==> src/rtl/mc_path_ctrl_pkg.sv <==
// ============================================================================
// Module      : lib_cpu (package)
// Description : Shared types for the multicycle path controller: FSM state
//               encoding, opcode values and datapath mux encodings.
// Revision    : 1.0
// ============================================================================
`default_nettype none

package lib_cpu;

    typedef enum logic [3:0] {
        FETCH   = 4'd0,
        DECODE  = 4'd1,
        MEMADR  = 4'd2,
        MEMRD   = 4'd3,
        MEMWB   = 4'd4,
        MEMWR   = 4'd5,
        EXECUTE = 4'd6,
        ALUWB   = 4'd7,
        BRANCH  = 4'd8,
        ADDIEX  = 4'd9,
        ADDIWB  = 4'd10,
        JUMP    = 4'd11,
        ILLEGAL = 4'd12
    } MC_STATE;

    typedef enum logic [5:0] {
        RTYPE = 6'b000000,
        J     = 6'b000010,
        BEQ   = 6'b000100,
        BNE   = 6'b000101,
        ADDI  = 6'b001000,
        LW    = 6'b100011,
        SW    = 6'b101011
    } OPECODE;

    localparam logic [1:0] SRCB_REG     = 2'b00;
    localparam logic [1:0] SRCB_FOUR    = 2'b01;
    localparam logic [1:0] SRCB_IMM     = 2'b10;
    localparam logic [1:0] SRCB_IMM_SH2 = 2'b11;

    localparam logic [1:0] PCSRC_ALU    = 2'b00;
    localparam logic [1:0] PCSRC_ALUOUT = 2'b01;
    localparam logic [1:0] PCSRC_JUMP   = 2'b10;

    localparam logic [1:0] ALUOP_ADD    = 2'b00;
    localparam logic [1:0] ALUOP_SUB    = 2'b01;
    localparam logic [1:0] ALUOP_FUNCT  = 2'b10;

endpackage

`default_nettype wire

==> src/rtl/mc_path_ctrl_if.sv <==
// ============================================================================
// Module      : mc_path_ctrl_if
// Description : Controller <-> datapath/memory signal bundle. The master
//               modport is the controller side.
// Revision    : 1.0
// ============================================================================
`default_nettype none

interface mc_path_ctrl_if;

    lib_cpu::OPECODE op;
    logic            mem_ready;
    logic            mem_req;
    logic            iord;
    logic            mem_write;
    logic            ir_write;
    logic            pc_write;
    logic            branch;
    logic            branch_ne;
    logic            reg_dst;
    logic            mem_to_reg;
    logic            reg_write;
    logic            alu_src_a;
    logic [1:0]      alu_src_b;
    logic [1:0]      pc_src;
    logic [1:0]      alu_op;
    logic            illegal;

    modport master (
        input  op, mem_ready,
        output mem_req, iord, mem_write, ir_write, pc_write, branch, branch_ne,
               reg_dst, mem_to_reg, reg_write, alu_src_a, alu_src_b, pc_src,
               alu_op, illegal
    );

    modport slave (
        output op, mem_ready,
        input  mem_req, iord, mem_write, ir_write, pc_write, branch, branch_ne,
               reg_dst, mem_to_reg, reg_write, alu_src_a, alu_src_b, pc_src,
               alu_op, illegal
    );

endinterface

`default_nettype wire

==> src/rtl/mc_path_ctrl_next_state.sv <==
// ============================================================================
// Module      : mc_next_state
// Description : Next-state logic of the multicycle controller FSM.
//               Build option MC_PATH_CTRL_BNE_EN routes BNE to BRANCH.
// Revision    : 1.0
// ============================================================================
`default_nettype none

module mc_next_state
    import lib_cpu::*;
(
    input  MC_STATE i_state,
    input  OPECODE  i_op,
    input  logic    i_mem_ready,
    output MC_STATE o_next
);

    always_comb begin
        o_next = FETCH;
        case (i_state)
            FETCH:   o_next = i_mem_ready ? DECODE : FETCH;
            DECODE: begin
                case (i_op)
                    LW, SW:  o_next = MEMADR;
                    RTYPE:   o_next = EXECUTE;
                    BEQ:     o_next = BRANCH;
`ifdef MC_PATH_CTRL_BNE_EN
                    BNE:     o_next = BRANCH;
`endif
                    ADDI:    o_next = ADDIEX;
                    J:       o_next = JUMP;
                    default: o_next = ILLEGAL;
                endcase
            end
            // Only LW/SW can reach MEMADR, so the latched opcode picks the side
            MEMADR:  o_next = (i_op == SW) ? MEMWR : MEMRD;
            MEMRD:   o_next = i_mem_ready ? MEMWB : MEMRD;
            MEMWB:   o_next = FETCH;
            MEMWR:   o_next = i_mem_ready ? FETCH : MEMWR;
            EXECUTE: o_next = ALUWB;
            ALUWB:   o_next = FETCH;
            BRANCH:  o_next = FETCH;
            ADDIEX:  o_next = ADDIWB;
            ADDIWB:  o_next = FETCH;
            JUMP:    o_next = FETCH;
            ILLEGAL: o_next = ILLEGAL;
            default: o_next = FETCH;
        endcase
    end

endmodule

`default_nettype wire

==> src/rtl/mc_path_ctrl.sv <==
// ============================================================================
// Module      : mc_path_ctrl
// Description : Moore-style multicycle CPU path controller with opcode latch.
//               Build option MC_PATH_CTRL_BNE_EN enables BNE / branch_ne.
// Revision    : 1.0
// ============================================================================
`default_nettype none

module mc_path_ctrl
    import lib_cpu::*;
(
    input  logic          clk,
    input  logic          reset,
    mc_path_ctrl_if.master bus
);

    MC_STATE state_q, state_d, w_next_state;
    OPECODE  opcode_q, opcode_d, w_ns_op;

    // DECODE looks at the live opcode; later states only see the latched copy
    assign w_ns_op = (state_q == DECODE) ? bus.op : opcode_q;

    mc_next_state u_next_state (
        .i_state     (state_q),
        .i_op        (w_ns_op),
        .i_mem_ready (bus.mem_ready),
        .o_next      (w_next_state)
    );

    always_comb begin
        state_d  = w_next_state;
        opcode_d = (state_q == DECODE) ? bus.op : opcode_q;
    end

    always_ff @(posedge clk) begin
        if (reset) begin
            state_q  <= FETCH;
            opcode_q <= RTYPE;
        end else begin
            state_q  <= state_d;
            opcode_q <= opcode_d;
        end
    end

    logic       w_mem_req, w_iord, w_mem_write, w_ir_write, w_pc_write;
    logic       w_branch, w_branch_ne, w_reg_dst, w_mem_to_reg, w_reg_write;
    logic       w_alu_src_a, w_illegal;
    logic [1:0] w_alu_src_b, w_pc_src, w_alu_op;

    always_comb begin
        w_mem_req    = 1'b0;
        w_iord       = 1'b0;
        w_mem_write  = 1'b0;
        w_ir_write   = 1'b0;
        w_pc_write   = 1'b0;
        w_branch     = 1'b0;
        w_branch_ne  = 1'b0;
        w_reg_dst    = 1'b0;
        w_mem_to_reg = 1'b0;
        w_reg_write  = 1'b0;
        w_alu_src_a  = 1'b0;
        w_illegal    = 1'b0;
        w_alu_src_b  = SRCB_REG;
        w_pc_src     = PCSRC_ALU;
        w_alu_op     = ALUOP_ADD;
        // Reset blanks every strobe immediately, before the state flop clears
        if (!reset) begin
            case (state_q)
                FETCH: begin
                    w_mem_req   = 1'b1;
                    w_alu_src_b = SRCB_FOUR;
                    w_ir_write  = bus.mem_ready;
                    w_pc_write  = bus.mem_ready;
                end
                DECODE:  w_alu_src_b = SRCB_IMM_SH2;
                MEMADR: begin
                    w_alu_src_a = 1'b1;
                    w_alu_src_b = SRCB_IMM;
                end
                MEMRD: begin
                    w_mem_req = 1'b1;
                    w_iord    = 1'b1;
                end
                MEMWB: begin
                    w_mem_to_reg = 1'b1;
                    w_reg_write  = 1'b1;
                end
                MEMWR: begin
                    w_mem_req   = 1'b1;
                    w_iord      = 1'b1;
                    w_mem_write = 1'b1;
                end
                EXECUTE: begin
                    w_alu_src_a = 1'b1;
                    w_alu_op    = ALUOP_FUNCT;
                end
                ALUWB: begin
                    w_reg_dst   = 1'b1;
                    w_reg_write = 1'b1;
                end
                BRANCH: begin
                    w_alu_src_a = 1'b1;
                    w_alu_op    = ALUOP_SUB;
                    w_pc_src    = PCSRC_ALUOUT;
                    w_branch    = 1'b1;
`ifdef MC_PATH_CTRL_BNE_EN
                    w_branch_ne = (opcode_q == BNE);
`endif
                end
                ADDIEX: begin
                    w_alu_src_a = 1'b1;
                    w_alu_src_b = SRCB_IMM;
                end
                ADDIWB:  w_reg_write = 1'b1;
                JUMP: begin
                    w_pc_src   = PCSRC_JUMP;
                    w_pc_write = 1'b1;
                end
                ILLEGAL: w_illegal = 1'b1;
                default: w_illegal = 1'b0;
            endcase
        end
    end

    assign bus.mem_req    = w_mem_req;
    assign bus.iord       = w_iord;
    assign bus.mem_write  = w_mem_write;
    assign bus.ir_write   = w_ir_write;
    assign bus.pc_write   = w_pc_write;
    assign bus.branch     = w_branch;
    assign bus.branch_ne  = w_branch_ne;
    assign bus.reg_dst    = w_reg_dst;
    assign bus.mem_to_reg = w_mem_to_reg;
    assign bus.reg_write  = w_reg_write;
    assign bus.alu_src_a  = w_alu_src_a;
    assign bus.alu_src_b  = w_alu_src_b;
    assign bus.pc_src     = w_pc_src;
    assign bus.alu_op     = w_alu_op;
    assign bus.illegal    = w_illegal;

endmodule

`default_nettype wire

==> src/flat_wrapper.sv <==
// flat-port wrapper written by rule: the top's interface ports become plain ports
module mc_path_ctrl_flat import lib_cpu::*;
  (clk, reset, bus_op, bus_mem_ready, bus_mem_req, bus_iord, bus_mem_write, bus_ir_write, bus_pc_write, bus_branch, bus_branch_ne, bus_reg_dst, bus_mem_to_reg, bus_reg_write, bus_alu_src_a, bus_alu_src_b, bus_pc_src, bus_alu_op, bus_illegal);
  mc_path_ctrl_if bus_i ();
  input  logic clk;
  input  logic reset;
  input wire logic [$bits(bus_i.op)-1:0] bus_op;
  input wire logic [$bits(bus_i.mem_ready)-1:0] bus_mem_ready;
  output wire logic [$bits(bus_i.mem_req)-1:0] bus_mem_req;
  output wire logic [$bits(bus_i.iord)-1:0] bus_iord;
  output wire logic [$bits(bus_i.mem_write)-1:0] bus_mem_write;
  output wire logic [$bits(bus_i.ir_write)-1:0] bus_ir_write;
  output wire logic [$bits(bus_i.pc_write)-1:0] bus_pc_write;
  output wire logic [$bits(bus_i.branch)-1:0] bus_branch;
  output wire logic [$bits(bus_i.branch_ne)-1:0] bus_branch_ne;
  output wire logic [$bits(bus_i.reg_dst)-1:0] bus_reg_dst;
  output wire logic [$bits(bus_i.mem_to_reg)-1:0] bus_mem_to_reg;
  output wire logic [$bits(bus_i.reg_write)-1:0] bus_reg_write;
  output wire logic [$bits(bus_i.alu_src_a)-1:0] bus_alu_src_a;
  output wire logic [$bits(bus_i.alu_src_b)-1:0] bus_alu_src_b;
  output wire logic [$bits(bus_i.pc_src)-1:0] bus_pc_src;
  output wire logic [$bits(bus_i.alu_op)-1:0] bus_alu_op;
  output wire logic [$bits(bus_i.illegal)-1:0] bus_illegal;
  assign bus_i.op = bus_op;
  assign bus_i.mem_ready = bus_mem_ready;
  assign bus_mem_req = bus_i.mem_req;
  assign bus_iord = bus_i.iord;
  assign bus_mem_write = bus_i.mem_write;
  assign bus_ir_write = bus_i.ir_write;
  assign bus_pc_write = bus_i.pc_write;
  assign bus_branch = bus_i.branch;
  assign bus_branch_ne = bus_i.branch_ne;
  assign bus_reg_dst = bus_i.reg_dst;
  assign bus_mem_to_reg = bus_i.mem_to_reg;
  assign bus_reg_write = bus_i.reg_write;
  assign bus_alu_src_a = bus_i.alu_src_a;
  assign bus_alu_src_b = bus_i.alu_src_b;
  assign bus_pc_src = bus_i.pc_src;
  assign bus_alu_op = bus_i.alu_op;
  assign bus_illegal = bus_i.illegal;
  mc_path_ctrl u_core (.clk(clk), .reset(reset), .bus(bus_i));
endmodule
==> config.mk <==
export PLATFORM = ihp-sg13g2
export DESIGN_NAME = mc_path_ctrl_flat
export DESIGN_NICKNAME = d
export VERILOG_FILES = /design/src/rtl/mc_path_ctrl_pkg.sv /design/src/rtl/mc_path_ctrl_if.sv /design/src/rtl/mc_path_ctrl_next_state.sv /design/src/rtl/mc_path_ctrl.sv /design/src/flat_wrapper.sv
export SDC_FILE = /design/constraint.sdc
export NUM_CORES = 1
export LEC_CHECK = 0
export ABC_AREA = 0
export BUFFER_PORTS_ARGS = -buffer_cell sg13g2_buf_4
export CAP_MARGIN = 20
export CELL_PAD_IN_SITES_DETAIL_PLACEMENT = 0
export CELL_PAD_IN_SITES_GLOBAL_PLACEMENT = 1
export CORE_UTILIZATION = 39
export DETAILED_ROUTE_END_ITERATION = 10
export HOLD_SLACK_MARGIN = 0.05
export MAX_ROUTING_LAYER = Metal4
export PLACE_DENSITY_LB_ADDON = 0.1
export RECOVER_POWER = 50
export SLEW_MARGIN = 5
export SYNTH_ARGS = -nofsm -noshare
export SYNTH_HDL_FRONTEND = slang
export SYNTH_SLANG_ARGS = --single-unit
export TNS_END_PERCENT = 1
==> constraint.sdc <==
create_clock -name clk -period 1.12 [get_ports clk]
set_input_delay 0.168 -clock clk [delete_from_list [all_inputs] [get_ports clk]]
set_output_delay 0.168 -clock clk [all_outputs]
set_load 0.01 [all_outputs]
== Word level (Yosys, flattened, before mapping) ==
Cells that the tools add are included.

* Reduce and logical (&&, ||, !) cells: 8
* Muxes and demuxes: 35
* Equality and inequality tests: 17

{| class="wikitable"
|+ Operators with widths
! kind !! count
|-
| $pmux W4 S8 || 1
|-
| $mux W1 || 22
|-
| $eq A4 B4 Y1 const B || 5
|-
| $pmux W4 S5 || 1
|-
| $eq A4 B3 Y1 const B || 4
|-
| $eq A6 B6 Y1 const B || 2
|-
| $mux W3 || 3
|-
| $eq A4 B2 Y1 const B || 2
|-
| $pmux W2 S2 || 2
|-
| $eq A6 B2 Y1 const B || 1
|-
| $eq A6 B3 Y1 const B || 1
|-
| $eq A6 B4 Y1 const B || 1
|-
| $logic_not A6 Y1 || 1
|-
| $mux W2 || 3
|-
| $mux W6 || 1
|-
| $pmux W2 S3 || 1
|-
| $reduce_or A2 Y1 || 3
|-
| $reduce_or A3 Y1 || 2
|-
| $eq A4 B1 Y1 const B || 1
|-
| $logic_not A4 Y1 || 1
|-
| $reduce_or A4 Y1 || 1
|-
| $pmux W1 S2 || 1
|}

* Output and inout bits: 18
* Register bits after elaboration: 10
* Logic and storage cells: 62
* Input bits: 9

== Logic depth before layout (Yosys ltp) ==
Gate-level depths: netlist of run 1.

* Word-level depth: 6
* Mapped depth: 7
* Depth with buffers taken out: 5

== Modules after synthesis ==
Synthesis of run 1 repeated with hierarchy kept, for this count alone.

* Cells, all modules: 128
* Area, all modules: 1730.8 µm²

{| class="wikitable"
|+ Modules (own cells, without submodules)
! module !! times used !! cells each !! area an instance (µm²) !! sequential area each (µm²)
|-
| mc_path_ctrl || 1 || 86 || 1324.5 || 489.9
|-
| mc_next_state || 1 || 42 || 406.3 || 0.0
|}

== Least setup slack after synthesis of run 1 ==
OpenSTA, ideal clock, no wires.

* Path kind: register to output
* From: reg u_core.state_q[0]
* To: out bus_alu_op[0]
* Path slack: 0.122 ns
* Arrival: 0.830 ns
* Required time: 0.952 ns
* Buffers on the path: 3
* Stages on the path, launching flop included: 5
* Cells stage by stage: dfrbpq_1 buf_8 buf_1 nor4_1 buf_1

* Cells in the longest elaborated chain, start to end: 3
* Elaborated cells on any way between the ends: 4
* Those cells by class: eq/ne (2); mux (2)

{| class="wikitable"
|+ Ends and longest elaborated chain
! what !! RTL line !! text
|-
| start, declared || mc_path_ctrl.sv:17 || <nowiki>MC_STATE state_q, state_d, w_next_state;</nowiki>
|-
| start signal, assigned || mc_path_ctrl.sv:40 || <nowiki>state_q <= state_d;</nowiki>
|-
| $eq A4 B4 Y1 or $eq A4 B3 Y1 (tied branches) || mc_path_ctrl.sv:68 || <nowiki>case (state_q)</nowiki>
|-
| $pmux W2 S2 (*) || mc_path_ctrl.sv:68 ||
|-
| $mux W2 (*) || mc_path_ctrl.sv:67 || <nowiki>if (!reset) begin</nowiki>
|-
| end, declared || flat_wrapper.sv:22 || <nowiki>output wire logic [$bits(bus_i.alu_op)-1:0] bus_alu_op;</nowiki>
|}

Mark *: on every way between the ends. The rest lies on a longest branch, timed or not.

== Final worst setup path of run 1 ==
* From: reg u_core.state_q[1]
* To: out bus_mem_req

* Cells in the longest elaborated chain, start to end: 4
* Elaborated cells on any way between the ends: 6
* Those cells by class: eq/ne (2); mux (2); reduce/logical (2)

{| class="wikitable"
|+ Ends and longest elaborated chain
! what !! RTL line !! text
|-
| $eq A4 B2 Y1, or another cell as far along || mc_path_ctrl.sv:68 ||
|-
| $reduce_or A3 Y1 (no line) (*) || - ||
|-
| $mux W1 (*) || mc_path_ctrl.sv:68 ||
|-
| $mux W1 (*) || mc_path_ctrl.sv:67 ||
|-
| end, declared || flat_wrapper.sv:9 || <nowiki>output wire logic [$bits(bus_i.mem_req)-1:0] bus_mem_req;</nowiki>
|}

Marks and branches as above.

==> results.cfg, run 1 <==
[power_and_ir_drop]
power.leakage_nw = 117
p_int_mw = 0.811
seqPwrFrac = 0.502
power_switching_mw = 0.307
ir_drop_v = 0.00424
p_clk_frac = 0.110
comb_power_share = 0.387
p_per_area_mw_per_mm2 = 509
switching_share = 0.275
total_power_mw = 1.12

[timing]
clock_skew_ns = 0.00165
slew-limit-headroom = 0.928
hold_ws_ns = 0.194
period_share = 1.03
period_needed_ns = 1.16
fmax_mhz = 866
setup_slack_ns = -0.0352
tightestPinTransition_ns = 0.180
slew_violations = 0
rsz0062_at_grt = true
hold_violations = 0
drv_fanout = 0
finalSetupViolCount = 3

[clock_tree]
tritoncts = built
cts_buffers = 3
clk_pin_slew_worst_paths_ns = 0.06
cts_max_path_buffers = 2
clock-root-buffer = buf_2
holdBufCountCts = 0
insertion_delay_ns = 0.16
cts.sinks = 10
htreeDepth = 1

[final_layout]
fin_nets = 182
n_fill_cell = 207
multiInputGateArea_um2 = 985
finalInstanceArea_mm2 = 0.00220
insertedDiodeCount = 0
synthToLayoutAreaGrowth_pct = 40.4
utilization = 0.577
drive_above_1_share = 0.298
seq_area_um2 = 495

[grt]
antenna_found_initial = 0
grt_pass1_wl_um = 5680
grt_pass1_vias = 950
grt_max_degree = 9
grt_usage = 0.0737
grt_overflow = 0

[drt]
wl_um = 3630
ant_nets = 0
drtIter0Drc = 67
wl_metal4_um = 84
wl_metal2_um = 1920
dr.pass1.iters = 4
wire_per_inst_um = 21.2
top_layer_used = Metal4
via_per_inst = 5.57
metal3RoutedLength_um = 1630
post-route-drc-count = 0
routed-via-count = 953

[floorplan]
die_h_um = 98.3
rows = 16
floorplan.initialDensity = 0.411
core_mm2 = 0.00380
die_w_um = 98.3
die-area_mm2 = 0.00967
taps = 0
boundaryPins = 27

[min_path]
holdCritPathClass = input port to flip-flop

[logic_synthesis]
synthMuxAreaShare = 0.0232
synth_compound_area_frac = 0.151
yosys_most_used_dff = dfrbpq_1
synth_comb_area_leader = simple AND/OR/NAND/NOR gates
yosys-top-cells-count = nand2_1 (17), a21oi_1 (14), nor2_1 (12)
synth.area.top_cells = dfrbpq_1 (31%), a21oi_1 (8.1%), nand2_1 (7.9%)
synth-xor-area-share = 0.0278
synth_area_mm2 = 0.00156
syn_area_per_cell_um2 = 12.6
synth_warnings = 1
synthSimpleGateAreaFrac = 0.397
synthCells = 124
yosysMostFrequentCell = nand2_1
ys_types = 31
synth_top_area_frac = 0.313
yosysTopAreaCell = dfrbpq_1
synth-seq-cells = 10
ys_seq_area_frac = 0.313

[placement]
globalplace.congestion = 0.626
dp_hpwl_um = 2920
place_area_mm2 = 0.00203
io_buffers = 25

[setup_path]
cp.arrival_ns = 0.99
required_ns = 0.95
cp_top_family = simple AND/OR/NAND/NOR gates
start_kind = flip-flop
crit_type = flip-flop to output port
worstPathCellList = buf_8, xnor2_1, nor4_2, or2_1, buf_8
crit_top_cell = buf_8
endpoint_kind = output port
cp_max_fo = 4
slowest_delay_ns = 0.22
path_buf_inv = 2
crit_slowest_cell = dfrbpq_2

[flow_run]
cap_violations = 0

[outcome]
violations = negative setup slack
status = finished, violations left
flip-flops by register name (all words and copies together), names as in the netlist:
register         count
u_core.opcode_q      6
u_core.state_q       4
timing repair:
| action | in CTS | in global routing |
|---|---|---|
| pin swaps | 0 | 8 |
| endpoints found under the setup margin | 11 | 15 |
| setup buffers | 0 | 3 |
| resized for setup | 9 | 13 |
worst reg2reg max path, stage delays in order, from the launching register on:
cell      delay (ns)
dfrbpq_1        0.20
buf_8           0.09
buf_1           0.11
or3_1           0.19
nor4_1          0.15
nor2_1          0.07
a21oi_1         0.07
power by group through the flow:
stage               Sequential, mW  Combinational [mW]  Clock [mW]
CTS                          0.560               0.396       0.126
global route                 0.565               0.472       0.145
floorplan                    0.555               0.248           0
detailed placement           0.566               0.383           0
global placement             0.565               0.382           0
finish                       0.562               0.433       0.124
worst paths after layout:
| path | start | to | depth (start not counted) | slack, ns |
|---|---|---|---|---|
| worst max-delay path | u_core.state_q[1]$_SDFF_PP0_ | bus_mem_req | 5 | -0.04 |
| worst min-delay path | bus_op[3] | u_core.opcode_q[3]$_SDFF_PP0_ | 3 | 0.19 |
| worst max register to register | u_core.state_q[3]$_SDFF_PP0_ | u_core.state_q[1]$_SDFF_PP0_ | 6 | 0.12 |
| worst min register to register | u_core.opcode_q[3]$_SDFF_PP0_ | u_core.opcode_q[3]$_SDFF_PP0_ | 2 | 0.31 |
placed cells by master, fill, tap and decap left out, types with 2 or more instances in the layout:
| master | count |
|---|---|
| nand2b_2 | 2 |
| nand2_1 | 15 |
| a221oi_1 | 3 |
| nor4_1 | 2 |
| xnor2_1 | 2 |
| o21ai_1 | 6 |
| buf_2 | 5 |
| and2_1 | 2 |
| nor3_1 | 7 |
| buf_4 | 26 |
| buf_1 | 13 |
| nor3_2 | 2 |
| dfrbpq_2 | 3 |
| nand3_1 | 2 |
| or2_1 | 4 |
| mux2_1 | 2 |
| nand2b_1 | 2 |
| dfrbpq_1 | 7 |
| nand4_1 | 2 |
| nor2b_1 | 8 |
| a21oi_1 | 14 |
| inv_1 | 3 |
| nand2_2 | 2 |
| nor2_1 | 11 |
| nor2b_2 | 2 |
| tiehi | 10 |
| buf_8 | 4 |
| nor4_2 | 3 |
per-stage QoR:
stage | instances | setup slack [ns] | TNS [ns]
2_1_floorplan | 133 | 0.122 | 0
3_3_place_gp | 165 | 0.0789 | 0
3_5_place_dp | 165 | 0.0549 | 0
4_1_cts | 168 | -0.0198 | -0.0298
5_1_grt | 171 | -0.101 | -0.528
6_report | 171 | -0.0352 | -0.0389
layout make-up:
type / count / share of cell area
Timing Repair Buffer: 45 / 0.266
Clock buffer: 3 / 0.0124
Tie cell: 11 / 0.0364
Multi-Input combinational cell: 98 / 0.449
Inverter: 4 / 0.0107
Sequential cell: 10 / 0.226
routing by layer:
metal | global-route usage | up-vias
Metal5 | - | -
Metal2 | 0.133 | 423
Metal4 | 0 | 0
Metal3 | 0.0843 | 15
Metal1 | - | 515
cells by family after synthesis:
kind of cell,count (synthesis)
flops,10
other cells,2
xor+xnor,3
compound gates,24
buf+inv,14
simple gates,69
mux,2
Note: power is estimated with default switching activity, not from simulation.
==> run 2, diff against run 1 <==
CORE_UTILIZATION = 41   (was 39)
GPL_ROUTABILITY_DRIVEN = 1   (was unset)
SYNTH_HIERARCHICAL = 1   (was unset)
==> run 2 against run 1 <==
Effect of this change:
- the flow still finishes with violations (negative setup slack)
- combinational power grew to 3.7 times the previous value
- final cell count increased by 11%
- power grew 120%
- global-route usage grew 0.54 points
- clock power rose by 15%
- clock skew grew 0.0044 ns
- critical path depth rose by 5
- via count grew 7.8%
- clock-buffer cell count increased by 1
- setup slack worse by 0.33 ns
- critical endpoint is now u_core/state_q[0]$_SDFF_PP0_
- largest power group is now combinational logic
- highest routed layer unchanged
==> results.cfg, run 2 <==
[logic_synthesis]
yosys-top-cells-count = nor2b_1 (18), mux2_1 (13), dfrbpq_1 (10)
yosysMostFrequentCell = nor2b_1
synth_warnings = 5
synth_top_area_frac = 0.283
ys_seq_area_frac = 0.283
yosys_most_used_dff = dfrbpq_1
syn_area_per_cell_um2 = 13.5
ys_types = 30
synthCells = 128
synth.area.top_cells = dfrbpq_1 (28%), mux2_1 (14%), nor2b_1 (9.4%)
synth-seq-cells = 10
yosysTopAreaCell = dfrbpq_1
synth_area_mm2 = 0.00173

[final_layout]
finalInstanceArea_mm2 = 0.00243
most-common-layout-cells = buf_1 (28), buf_4 (27), nor2b_1 (18)
drive_above_1_share = 0.253
synthToLayoutAreaGrowth_pct = 40.4
finalNonFillerCells = 190
insertedDiodeCount = 0
top_regs = u_core/opcode_q x6, u_core/state_q x4
largest_reg_flops = 6
largest_register = u_core/opcode_q
fin_nets = 200
final_common_cell = buf_1

[placement]
globalplace.congestion = 0.560
place_area_mm2 = 0.00231
dp_hpwl_um = 2990
io_buffers = 25
dp.cells = 184

[grt]
grt_usage = 0.0791
antenna_found_initial = 0
grt_max_degree = 9
grt_overflow = 0
grt_pass1_vias = 1076
grt_pass1_wl_um = 6280

[floorplan]
boundaryPins = 27
rows = 16
die_h_um = 100
floorplan.initialDensity = 0.445
die_w_um = 100
core_mm2 = 0.00389
die-area_mm2 = 0.0100
taps = 0

[clock_tree]
holdBufCountCts = 0
insertion_delay_ns = 0.17
clock-root-buffer = buf_2
cts.sinks = 10
cts_buffers = 3
cts_max_path_buffers = 2
tritoncts = built
htreeDepth = 1
clk_pin_slew_worst_paths_ns = 0.07

[drt]
via_per_inst = 5.41
wl_um = 3840
wire_per_inst_um = 20.2
dr.pass1.iters = 4
post-route-drc-count = 0
ant_nets = 0
drtIter0Drc = 72
routed-via-count = 1027

[outcome]
status = finished, violations left
violations = negative setup slack

[setup_path]
r2r_start = u_core/state_q[1]$_SDFF_PP0_
cp_max_fo = 8
cp-startpoint = u_core/state_q[1]$_SDFF_PP0_
slowest_delay_ns = 0.20
required_ns = 1.16
start_kind = flip-flop
endpoint_kind = flip-flop
worstPathCellList = nand2b_2, nor3_2, buf_8, mux2_2, nor2_1, nand3_1, o21ai_1, nand3b_1, a21oi_1, nor2b_1
crit_slowest_cell = mux2_2
cp.arrival_ns = 1.53
crit_type = flip-flop to flip-flop

[timing]
fmax_mhz = 674
slew-limit-headroom = 0.920
period_needed_ns = 1.48
slew_violations = 0
drv_fanout = 0
hold_violations = 0
finalSetupViolCount = 19
clock_skew_ns = 0.00608
rsz0062_at_grt = true
setup_tns_ns = -2.51
setup_slack_ns = -0.364
tightestPinTransition_ns = 0.201
period_share = 1.33

[power_and_ir_drop]
ir_drop_v = 0.00607
power.leakage_nw = 103
p_per_area_mw_per_mm2 = 1010

[min_path]
hp-start = reset
holdCritPathClass = input port to flip-flop

[flow_run]
cap_violations = 0
==> run 2: path summary, 6_finish.rpt <==
check | to | slack (ns) | cells after the start
worst max-delay path | u_core/state_q[0]$_SDFF_PP0_ | -0.36 | 10
worst min-delay path | u_core/state_q[2]$_SDFF_PP0_ | 0.15 | 2
worst max register to register | u_core/state_q[0]$_SDFF_PP0_ | -0.36 | 10
worst min register to register | u_core/opcode_q[0]$_SDFF_PP0_ | 0.39 | 2
==> run 2: repair_timing <==
action / 4_1_cts / 5_1_grt
pin swaps: 5 / 0
cloned: 0 / 0
setup endpoints to repair: 20 / 21
setup buffers: 2 / 0
gates resized for setup: 11 / 5
==> run 2: routing by layer <==
layer	wire, um	track usage
Metal2	2100	0.150
Metal4	146	0.00199
Metal5	0	-
Metal3	1590	0.0840
==> run 2: worst max-delay path: cells and delay by family (launching register included) <==
family | cells | cell delay, ns
AO/OA/AOI/OAI | 2 | 0.21
buffers and inverters | 1 | 0.12
flip-flops | 1 | 0.19
multiplexers | 1 | 0.20
AND/OR/NAND/NOR | 6 | 0.65
==> run 2: layout make-up <==
class                      count  area [um^2]
sequential                    10          495
fill                         233         1460
clock buffer                   4         34.5
tie                           11         79.8
inverter                       5         27.2
timing repair buffer          60          671
multi-input combinational    100         1120
==> run 2: logic make-up after synthesis <==
family / Yosys count / share of synthesized area
DFF: 10 / 0.283
other: 2 / 0.00839
muxes: 13 / 0.136
and+or+nand+nor: 67 / 0.372
buffers and inverters: 16 / 0.0797
AOI/OAI and AO/OA: 17 / 0.0953
xor gates and xnor gates: 3 / 0.0252
==> run 2: where the power goes <==
group | total [mW] | switching, mW | internal, mW
clock network | 0.143 | 0.0799 | 0.0634
logic | 1.62 | 0.739 | 0.886
registers | 0.679 | 0.0384 | 0.640
total | 2.45 | 0.857 | 1.59
==> run 2: through the flow <==
step	setup slack (ns)	total power [mW]	utilization	hold WS, ns
CTS	-0.358	2.40	0.618	0.149
global route	-0.477	2.64	0.625	0.143
finish	-0.364	2.45	0.625	0.146
floorplan	-0.319	1.72	-	0.344
global placement	-0.353	2.15	0.594	0.332
detailed placement	-0.372	2.17	0.594	0.330
==> run 3, diff against run 2 <==
CAP_MARGIN = 15   (was 20)
PLACE_DENSITY = 0.89   (was unset)
PLACE_DENSITY_LB_ADDON = unset   (was 0.1)
==> run 3 against run 2 <==
Effect of this change:
- the flow still finishes with violations (negative setup slack)
- sequential cell count unchanged
- fmax shrank 0.72%
- die area unchanged
- first-iteration DRC count up 17%
- critical endpoint is now u_core/state_q[2]$_SDFF_PP0_
- largest power group unchanged
==> results.cfg, run 3 (synthesis results as in run 2) <==
[setup_path]
crit_type = flip-flop to flip-flop
endpoint_kind = flip-flop
start_kind = flip-flop
r2r_start = u_core/state_q[1]$_SDFF_PP0_
cp-startpoint = u_core/state_q[1]$_SDFF_PP0_
cp_max_fo = 8
cp.arrival_ns = 1.54
required_ns = 1.16

[timing]
tightestPinTransition_ns = 0.215
hold_violations = 0
rsz0062_at_grt = true
period_needed_ns = 1.49
slew_violations = 0
fmax_mhz = 669
clock_skew_ns = 0.00745
setup_slack_ns = -0.375
drv_fanout = 0
hold_ws_ns = 0.263
finalSetupViolCount = 18
period_share = 1.33
slew-limit-headroom = 0.914

[grt]
grt_pass1_vias = 1077
grt_max_degree = 9
grt_overflow = 0
antenna_found_initial = 0
grt_usage = 0.0766
grt_pass1_wl_um = 6190

[clock_tree]
cts_max_path_buffers = 2
htreeDepth = 1
cts.sinks = 10
cts_buffers = 3
clock-root-buffer = buf_2
tritoncts = built
insertion_delay_ns = 0.16
clk_pin_slew_worst_paths_ns = 0.06
holdBufCountCts = 0

[min_path]
hp-start = bus_op[5]
holdCritPathClass = input port to flip-flop

[final_layout]
final_common_cell = buf_1
fin_nets = 201
n_fill_cell = 222
insertedDiodeCount = 0
synthToLayoutAreaGrowth_pct = 39.8
most-common-layout-cells = buf_1 (31), buf_4 (26), nor2b_1 (18)
top_regs = u_core/opcode_q x6, u_core/state_q x4
utilization = 0.622
largest_register = u_core/opcode_q
drive_above_1_share = 0.225
finalNonFillerCells = 191
finalInstanceArea_mm2 = 0.00242
largest_reg_flops = 6

[outcome]
status = finished, violations left
violations = negative setup slack

[placement]
place_area_mm2 = 0.00230
pre_cts_slack_ns = -0.318
dp_hpwl_um = 3070
globalplace.congestion = 0.589
dp.cells = 182
io_buffers = 25

[power_and_ir_drop]
power.leakage_nw = 105
ir_drop_v = 0.0141
p_per_area_mw_per_mm2 = 992

[floorplan]
taps = 0
floorplan.initialDensity = 0.445
rows = 16
boundaryPins = 27
die_w_um = 100
die-area_mm2 = 0.0100
core_mm2 = 0.00389
die_h_um = 100

[drt]
via_per_inst = 5.42
drtIter0Drc = 84
ant_nets = 0
dr.pass1.iters = 4
post-route-drc-count = 0
wire_per_inst_um = 19.7
wl_um = 3770
routed-via-count = 1036

[flow_run]
cap_violations = 0
[run 3: cell count changes in the layout (fill, tap and decap cells not counted), sizes merged]
cell and delta:
buf +1
[run 3: where the power goes]
group / total [mW] / switching [mW] / internal [mW]
Sequential: 0.677 / 0.0355 / 0.641
Combinational: 1.59 / 0.730 / 0.858
Clock: 0.137 / 0.0741 / 0.0632
[run 3: final timing paths]
check / endpoint / slack [ns] / cells after the start
hold reg to reg: u_core/opcode_q[1]$_SDFF_PP0_ / 0.40 / 2
hold / removal: u_core/opcode_q[5]$_SDFF_PP0_ / 0.26 / 3
setup / recovery: u_core/state_q[2]$_SDFF_PP0_ / -0.37 / 10
setup reg to reg: u_core/state_q[2]$_SDFF_PP0_ / -0.37 / 10
[run 3: cell type report]
| type | instances | area, um^2 | area share |
|---|---|---|---|
| Multi-Input combinational cell | 100 | 1110 | 0.460 |
| Timing Repair Buffer | 61 | 670 | 0.277 |
| Sequential cell | 10 | 495 | 0.205 |
| Tie cell | 11 | 79.8 | 0.0330 |
| Clock buffer | 4 | 34.5 | 0.0142 |
| Inverter | 5 | 27.2 | 0.0112 |
[run 3: repair_timing]
item	4_1_cts	5_1_grt
gates resized for setup	6	4
setup endpoints to repair	21	21
gates cloned	0	0
setup buffers	4	1
pin swaps	8	1
[run 3: through the flow]
stage                     power [mW]  TNS, ns
after CTS                       2.38    -3.67
final                           2.40    -3.33
after global routing            2.58    -5.35
after detailed placement        2.17    -1.30
after global placement          2.15    -1.07
after floorplan                 1.72   -0.978
[run 3: worst max-delay path, cell delays in order (launching register included)]
cell and delay (ns):
dfrbpq_1 0.19, nand2b_2 0.10, nor3_2 0.10, buf_8 0.11, mux2_1 0.17, or2_1 0.14, nor4_2 0.17, or2_1 0.11
a22oi_1 0.06, a22oi_1 0.11, nor2b_1 0.11
[run 3: metal layers]
| layer | wire length (um) | global-route usage | share of wire | vias up |
|---|---|---|---|---|
| Metal2 | 2290 | 0.153 | 0.61 | 468 |
| Metal1 | - | - | - | 558 |
| Metal3 | 1420 | 0.0765 | 0.38 | 10 |
| Metal4 | 58 | 0 | 0.015 | 0 |
| Metal5 | 0 | - | 0 | - |
